--- config.mk ---
export PLATFORM = ihp-sg13g2
export DESIGN_NAME = regfile_wr_sched
export DESIGN_NICKNAME = d
export VERILOG_FILES = /design/src/rtl/regfile_wr_sched.sv
export SDC_FILE = /design/constraint.sdc
export NUM_CORES = 1
export LEC_CHECK = 0
export BUFFER_PORTS_ARGS = -buffer_cell sg13g2_buf_2
export CAP_MARGIN = 20
export CORE_MARGIN = 22
export CORE_UTILIZATION = 30
export CTS_BUF_LIST = sg13g2_buf_16
export DETAILED_ROUTE_END_ITERATION = 6
export SYNTH_ARGS = -nofsm -noshare
export SYNTH_HDL_FRONTEND = slang
export SYNTH_SLANG_ARGS = --single-unit
--- constraint.sdc ---
create_clock -name elk -period 1.65 [get_ports elk]
set_clock_uncertainty 0.15 [all_clocks]
set_input_delay 0.0825 -clock elk [delete_from_list [all_inputs] [get_ports elk]]
set_output_delay 0.0825 -clock elk [all_outputs]
set_load 0.05 [all_outputs]
--- src/rtl/regfile_wr_sched.sv ---
// Write-port scheduler for the 32x32 register file.
// After reset it sweeps registers 1..NREG-1 (zero, except the stack pointer,
// which gets SP_INIT), then shares the single write port between requester
// A (ALU writeback) and requester B (load writeback) in round-robin order.
// Writes that target R0 are consumed without touching the file, and a
// one-cycle r0_drop pulse is raised for each one.
module regfile_wr_sched #(
  parameter int AW      = 5,
  parameter int DW      = 32,
  parameter int NREG    = 32,
  parameter int SP_ADDR = 29,
  parameter int SP_INIT = 252
) (
  input  logic          elk,
  input  logic          nrst,
  input  logic          a_valid,
  input  logic [AW-1:0] a_addr,
  input  logic [DW-1:0] a_data,
  output logic          a_ready,
  input  logic          b_valid,
  input  logic [AW-1:0] b_addr,
  input  logic [DW-1:0] b_data,
  output logic          b_ready,
  output logic          wr_en,
  output logic [AW-1:0] wr_addr,
  output logic [DW-1:0] wr_data,
  output logic          init_busy,
  output logic          r0_drop,
  output logic          grant_b
);

  typedef enum logic {CLEAR, RUN} state_t;

  localparam logic [AW-1:0] LAST_ADDR = AW'(NREG - 1);
  localparam logic [AW-1:0] SP_A      = AW'(SP_ADDR);
  localparam logic [DW-1:0] SP_VAL    = DW'(SP_INIT);

  state_t        state_q, state_d;
  logic [AW-1:0] clr_ptr_q, clr_ptr_d;
  logic          rr_ptr_q, rr_ptr_d;   // 0: A favoured on a tie, 1: B favoured
  logic          wr_en_d;
  logic [AW-1:0] wr_addr_d;
  logic [DW-1:0] wr_data_d;
  logic          init_busy_d;
  logic          r0_drop_d;
  logic          grant_b_d;

  logic          is_run;
  logic          any_acc;
  logic [AW-1:0] sel_addr;
  logic [DW-1:0] sel_data;

  // Readiness is suppressed while nrst is asserted: the write would be
  // cancelled on that edge, so the requester must keep its request pending.
  assign is_run   = (state_q == RUN);
  assign a_ready  = is_run & ~nrst & a_valid & (~b_valid | ~rr_ptr_q);
  assign b_ready  = is_run & ~nrst & b_valid & (~a_valid |  rr_ptr_q);
  assign any_acc  = a_ready | b_ready;
  assign sel_addr = b_ready ? b_addr : a_addr;
  assign sel_data = b_ready ? b_data : a_data;

  // Next-state and next-output logic for the sweep and the arbiter.
  always_comb begin
    // NOTE: every signal gets a default before the case so no path leaves
    // one unassigned, which would otherwise infer a latch.
    state_d     = state_q;
    clr_ptr_d   = clr_ptr_q;
    rr_ptr_d    = rr_ptr_q;
    wr_en_d     = 1'b0;
    wr_addr_d   = wr_addr;
    wr_data_d   = wr_data;
    init_busy_d = init_busy;
    r0_drop_d   = 1'b0;
    grant_b_d   = grant_b;

    case (state_q)
      CLEAR: begin
        wr_en_d   = 1'b1;
        wr_addr_d = clr_ptr_q;
        wr_data_d = (clr_ptr_q == SP_A) ? SP_VAL : '0;
        if (clr_ptr_q == LAST_ADDR) begin
          state_d     = RUN;
          init_busy_d = 1'b0;
        end else begin
          clr_ptr_d = clr_ptr_q + 1'b1;
        end
      end
      RUN: begin
        if (any_acc) begin
          rr_ptr_d  = a_ready;        // hand priority to the other requester
          grant_b_d = b_ready;
          if (sel_addr != '0) begin
            wr_en_d   = 1'b1;
            wr_addr_d = sel_addr;
            wr_data_d = sel_data;
          end else begin
            r0_drop_d = 1'b1;
          end
        end
      end
    endcase
  end

  // State and registered outputs, with synchronous active-high reset.
  always_ff @(posedge elk) begin
    // NOTE: sequential state uses non-blocking assignments so every register
    // samples its next value from the same pre-edge snapshot.
    if (nrst) begin
      state_q   <= CLEAR;
      clr_ptr_q <= AW'(1);
      rr_ptr_q  <= 1'b0;
      wr_en     <= 1'b0;
      wr_addr   <= '0;
      wr_data   <= '0;
      init_busy <= 1'b1;
      r0_drop   <= 1'b0;
      grant_b   <= 1'b0;
    end else begin
      state_q   <= state_d;
      clr_ptr_q <= clr_ptr_d;
      rr_ptr_q  <= rr_ptr_d;
      wr_en     <= wr_en_d;
      wr_addr   <= wr_addr_d;
      wr_data   <= wr_data_d;
      init_busy <= init_busy_d;
      r0_drop   <= r0_drop_d;
      grant_b   <= grant_b_d;
    end
  end

endmodule
==> results.md <==
- Counting along the longest clock path gives a buffer depth of 2.
- The remaining number of nets flagged by the antenna check after routing is 0.
- The type of the worst min-delay path is in2reg.
- The number of hold-slack violations in the final timing report is 0.
- Measured on the finished design, the core utilization comes to 0.451.
- The register with the most flip-flops in the layout has 32 of them.
- At the worst endpoint, the arrival time is 1.42 ns.
- Ranked by flip-flop count, first place goes to wr_data.
- The total leakage power is 588 nW.
- TritonCTS built the clock tree.
- The critical path goes through nor2b_2 -> nand3_1 -> mux2_1 -> a21oi_2 -> buf_8 -> buf_1 -> nand3b_1 -> o21ai_1.
- The floorplan step defined a die boundary enclosing 0.0292 mm2.
- Grouping stages by cell kind, the critical path spends the most delay in simple AND/OR/NAND/NOR gates.
- The tap cell instance count is 0.
- The number of sinks on the clock net is 48.
- In this run the worst setup path begins at is_run.
- Across all hold checks on the routed design, the worst slack comes to between 0.003 and 0.004 ns.
- Clock-pin slew was measured on the worst setup and hold paths at about 0.020 ns.
- Detailed placement finished with a half-perimeter wire length of 10.4 mm.
- The net count of the finished layout is 574.
- The average vias per placed instance is 5.14.
- The number of buffers and inverters on the critical path is 2.
- STA classifies the critical path startpoint as a register.
- The wire length on Metal2 is around 7.0 mm.
- The routed length on Metal4 is 101 um.
- The commonest non-fill, non-tap cell in the layout is buf_2.
- The initial utilization of the core area, before any placement, comes to 0.306.
- The yosys synthesis warning count is 1.
- The worst hold path begins at b_data[11].
- Max-cap violations in this run came to 0.
- Each instance of the synthesized netlist takes up on average 17.1 um2.
- In this run the worst path has a maximum fanout of 8.
- For the final routed database, the setup TNS stands at 0 ns.
- Across every metal layer, demand over resource in global routing totals 0.0591.
- The share of the yosys chip area belonging to registers is 0.487.
- The final wirelength is 12.8 mm.
- The category of the critical setup timing path is reg2reg.
- The maximum number of pins on one net before global-route repair is 9.
- The number of global-route vias before repair is about 2700.
- Counting the buffers created by CTS gives 9.
- For the worst setup path, the data required time is 1.53 ns.
- Setup repair after global routing left no endpoint under its margin.
- VDD sags by at most 0.00786 V.
- The number of different library cells used by synthesis comes to 27.
- In this run the number of H-tree levels came out at 3.
- The final worst-path cycle share is 0.937.
- The residual DRC count is 0.
- The number of setup buffers added after CTS is 0.
- After detailed routing, the Metal3 layer carries 5.69 mm of wire.
- The initial antenna violation count is 0.
- The chip height is approximately 170 um.
- The mapped netlist covers between 0.004 and 0.005 mm2.
- Global routing finished with a remaining overflow of 0.
- The worst-path cell with the longest stage delay is mux2_1.
- The initialized floorplan defines 33 standard-cell rows.
- The area of the core region is roughly 0.016 mm2.
- The library cells used most frequently in the layout, excluding fill and tap cells, are 121 x buf_2, 48 x dfrbpq_1, 48 x tiehi, 37 x a21oi_1.
- Timing would allow up to 647 MHz.
- The fraction of layout instances using a drive strength above 1 is 0.279.
- The finished cells cover 0.00712 mm2.
- The antenna diode count is 0.
- The start of the worst register-to-register path is is_run.
- The width of the chip is 171 um.
- The number of buffers added on ports is 120.
- The placer congestion estimate is 0.550.
- The clock latency reported for the late side of the worst-skew pair is 0.16 ns.
- The initial detailed-routing violation count is 116.
- The worst setup path is captured at a register.
- By area the synthesized netlist is led by dfrbpq_1 49%, and3_1 8.7%, nand3b_1 8.1%, a21oi_1 6.9%, o21ai_1 6.2%.
- The synthesis-to-finish area growth is 47.4%.
- Summed over all instances, the cell type with the most area after synthesis is dfrbpq_1.
- The first global-routing pass estimated 18.9 mm of wire.
- The number of detailed-routing iterations run before antenna repair is 4.
- The routed layout has 2537 vias.
- The register bit total from synthesis is 48.
- In the final layout, the registers with the most flip-flops are wr_data x32, clr_ptr_q x5, wr_addr x5.
- The post-synthesis instance total is 282.
- The worst pin sits at a relative slew slack of 0.926.
- The count of endpoints failing setup in the final report is 0.
- The tree is rooted in a buf_16.
- The routed wirelength normalized by instance count is between 20 and 30 um.
- For this run, the slowest stage of the critical path takes 0.21 ns.
- The number of max-fanout violations in the final report is 0.
- Subtracting the final worst setup slack from the clock period gives ~1.5 ns.
- For this run, the leading register cell type out of synthesis is dfrbpq_1.
- The placed instances occupy a cell area of 0.00630 mm2.
- The share of synthesized area in the top cell type comes to 0.487.
- The power per unit of standard cell area is 410 mW/mm2.
- The transition at the pin with the smallest max-transition slack is 0.184 ns.
- The run finished with clean final reports.
- The count of pins over their slew limit is 0.
- The number of top-level pins is 121.
==> kinds of logic (layout without fill, tap and decap cells) <==
kind of cell | count (synthesis) | count (layout) | synth area share
AND/OR/NAND/NOR | 106 | 106 | 0.240
AO/OA/AOI/OAI | 79 | 79 | 0.157
flip-flops | 48 | 48 | 0.487
buffers and inverters | 36 | 201 | 0.0702
multiplexers | 11 | 11 | 0.0413
other | 1 | 48 | 0.00150
XOR/XNOR | 1 | 1 | 0.00300
==> through the flow <==
step / total power [W] / std cells / setup WS, ns
after global placement: 0.00175 / 460 / 0.0270
after detailed placement: 0.00175 / 460 / -0.0231
after CTS: 0.00294 / 494 / 0.0450
after floorplan: 0.00167 / 329 / 0.210
final: 0.00292 / 494 / 0.104
after global routing: 0.00300 / 494 / 0.00664
==> synthesized netlist by cell type, types with 6 or more instances <==
master    instances
dfrbpq_1         48
a21oi_1          37
and3_1           33
o21ai_1          33
nand3b_1         31
buf_1            16
nand2_1          15
mux2_1           11
inv_1            10
nor2_1           10
a221oi_1          6
nand2b_1          6
==> tightest hold or removal path, stage by stage <==
cell and delay (ns):
buf_2 0.06, a21oi_1 0.07, o21ai_1 0.06
==> repair_timing <==
item	CTS	global route
endpoints found under the setup margin	7	1
hold buffers	25	0
endpoints found under the hold margin	26	0
resized for setup	2	1
==> final cells by class <==
| type | count | area [um2] |
|---|---|---|
| Fill cell | 964 | 8690 |
| Clock buffer | 9 | 408 |
| Tie cell | 48 | 348 |
| Inverter | 10 | 56.2 |
| Sequential cell | 48 | 2350 |
| Timing Repair Buffer | 182 | 1820 |
| Multi-Input combinational cell | 197 | 2130 |
==> power breakdown <==
group          switching [W]  total, W  internal (W)
registers         0.00000873   0.00160       0.00159
clock network       0.000345   0.00114      0.000792
logic              0.0000710  0.000182      0.000110
==> metal layers <==
layer / track usage / share of wire / up-vias
Metal1: - / - / 1422
Metal2: 0.149 / 0.55 / 1084
Metal3: 0.0941 / 0.44 / 31
Metal4: 0 / 0.0079 / 0
Metal5: 0 / 0 / -
==> worst paths after layout <==
| path | endpoint | slack [ns] | cells past startpoint |
|---|---|---|---|
| worst max-delay path | wr_data[16] | 0.10 | 8 |
| worst min-delay path | wr_data[11] | 0.003 | 3 |
| worst max register to register | wr_data[16] | 0.10 | 8 |
| worst min register to register | wr_data[18] | 0.14 | 2 |
(Power assumes the default switching activity.)
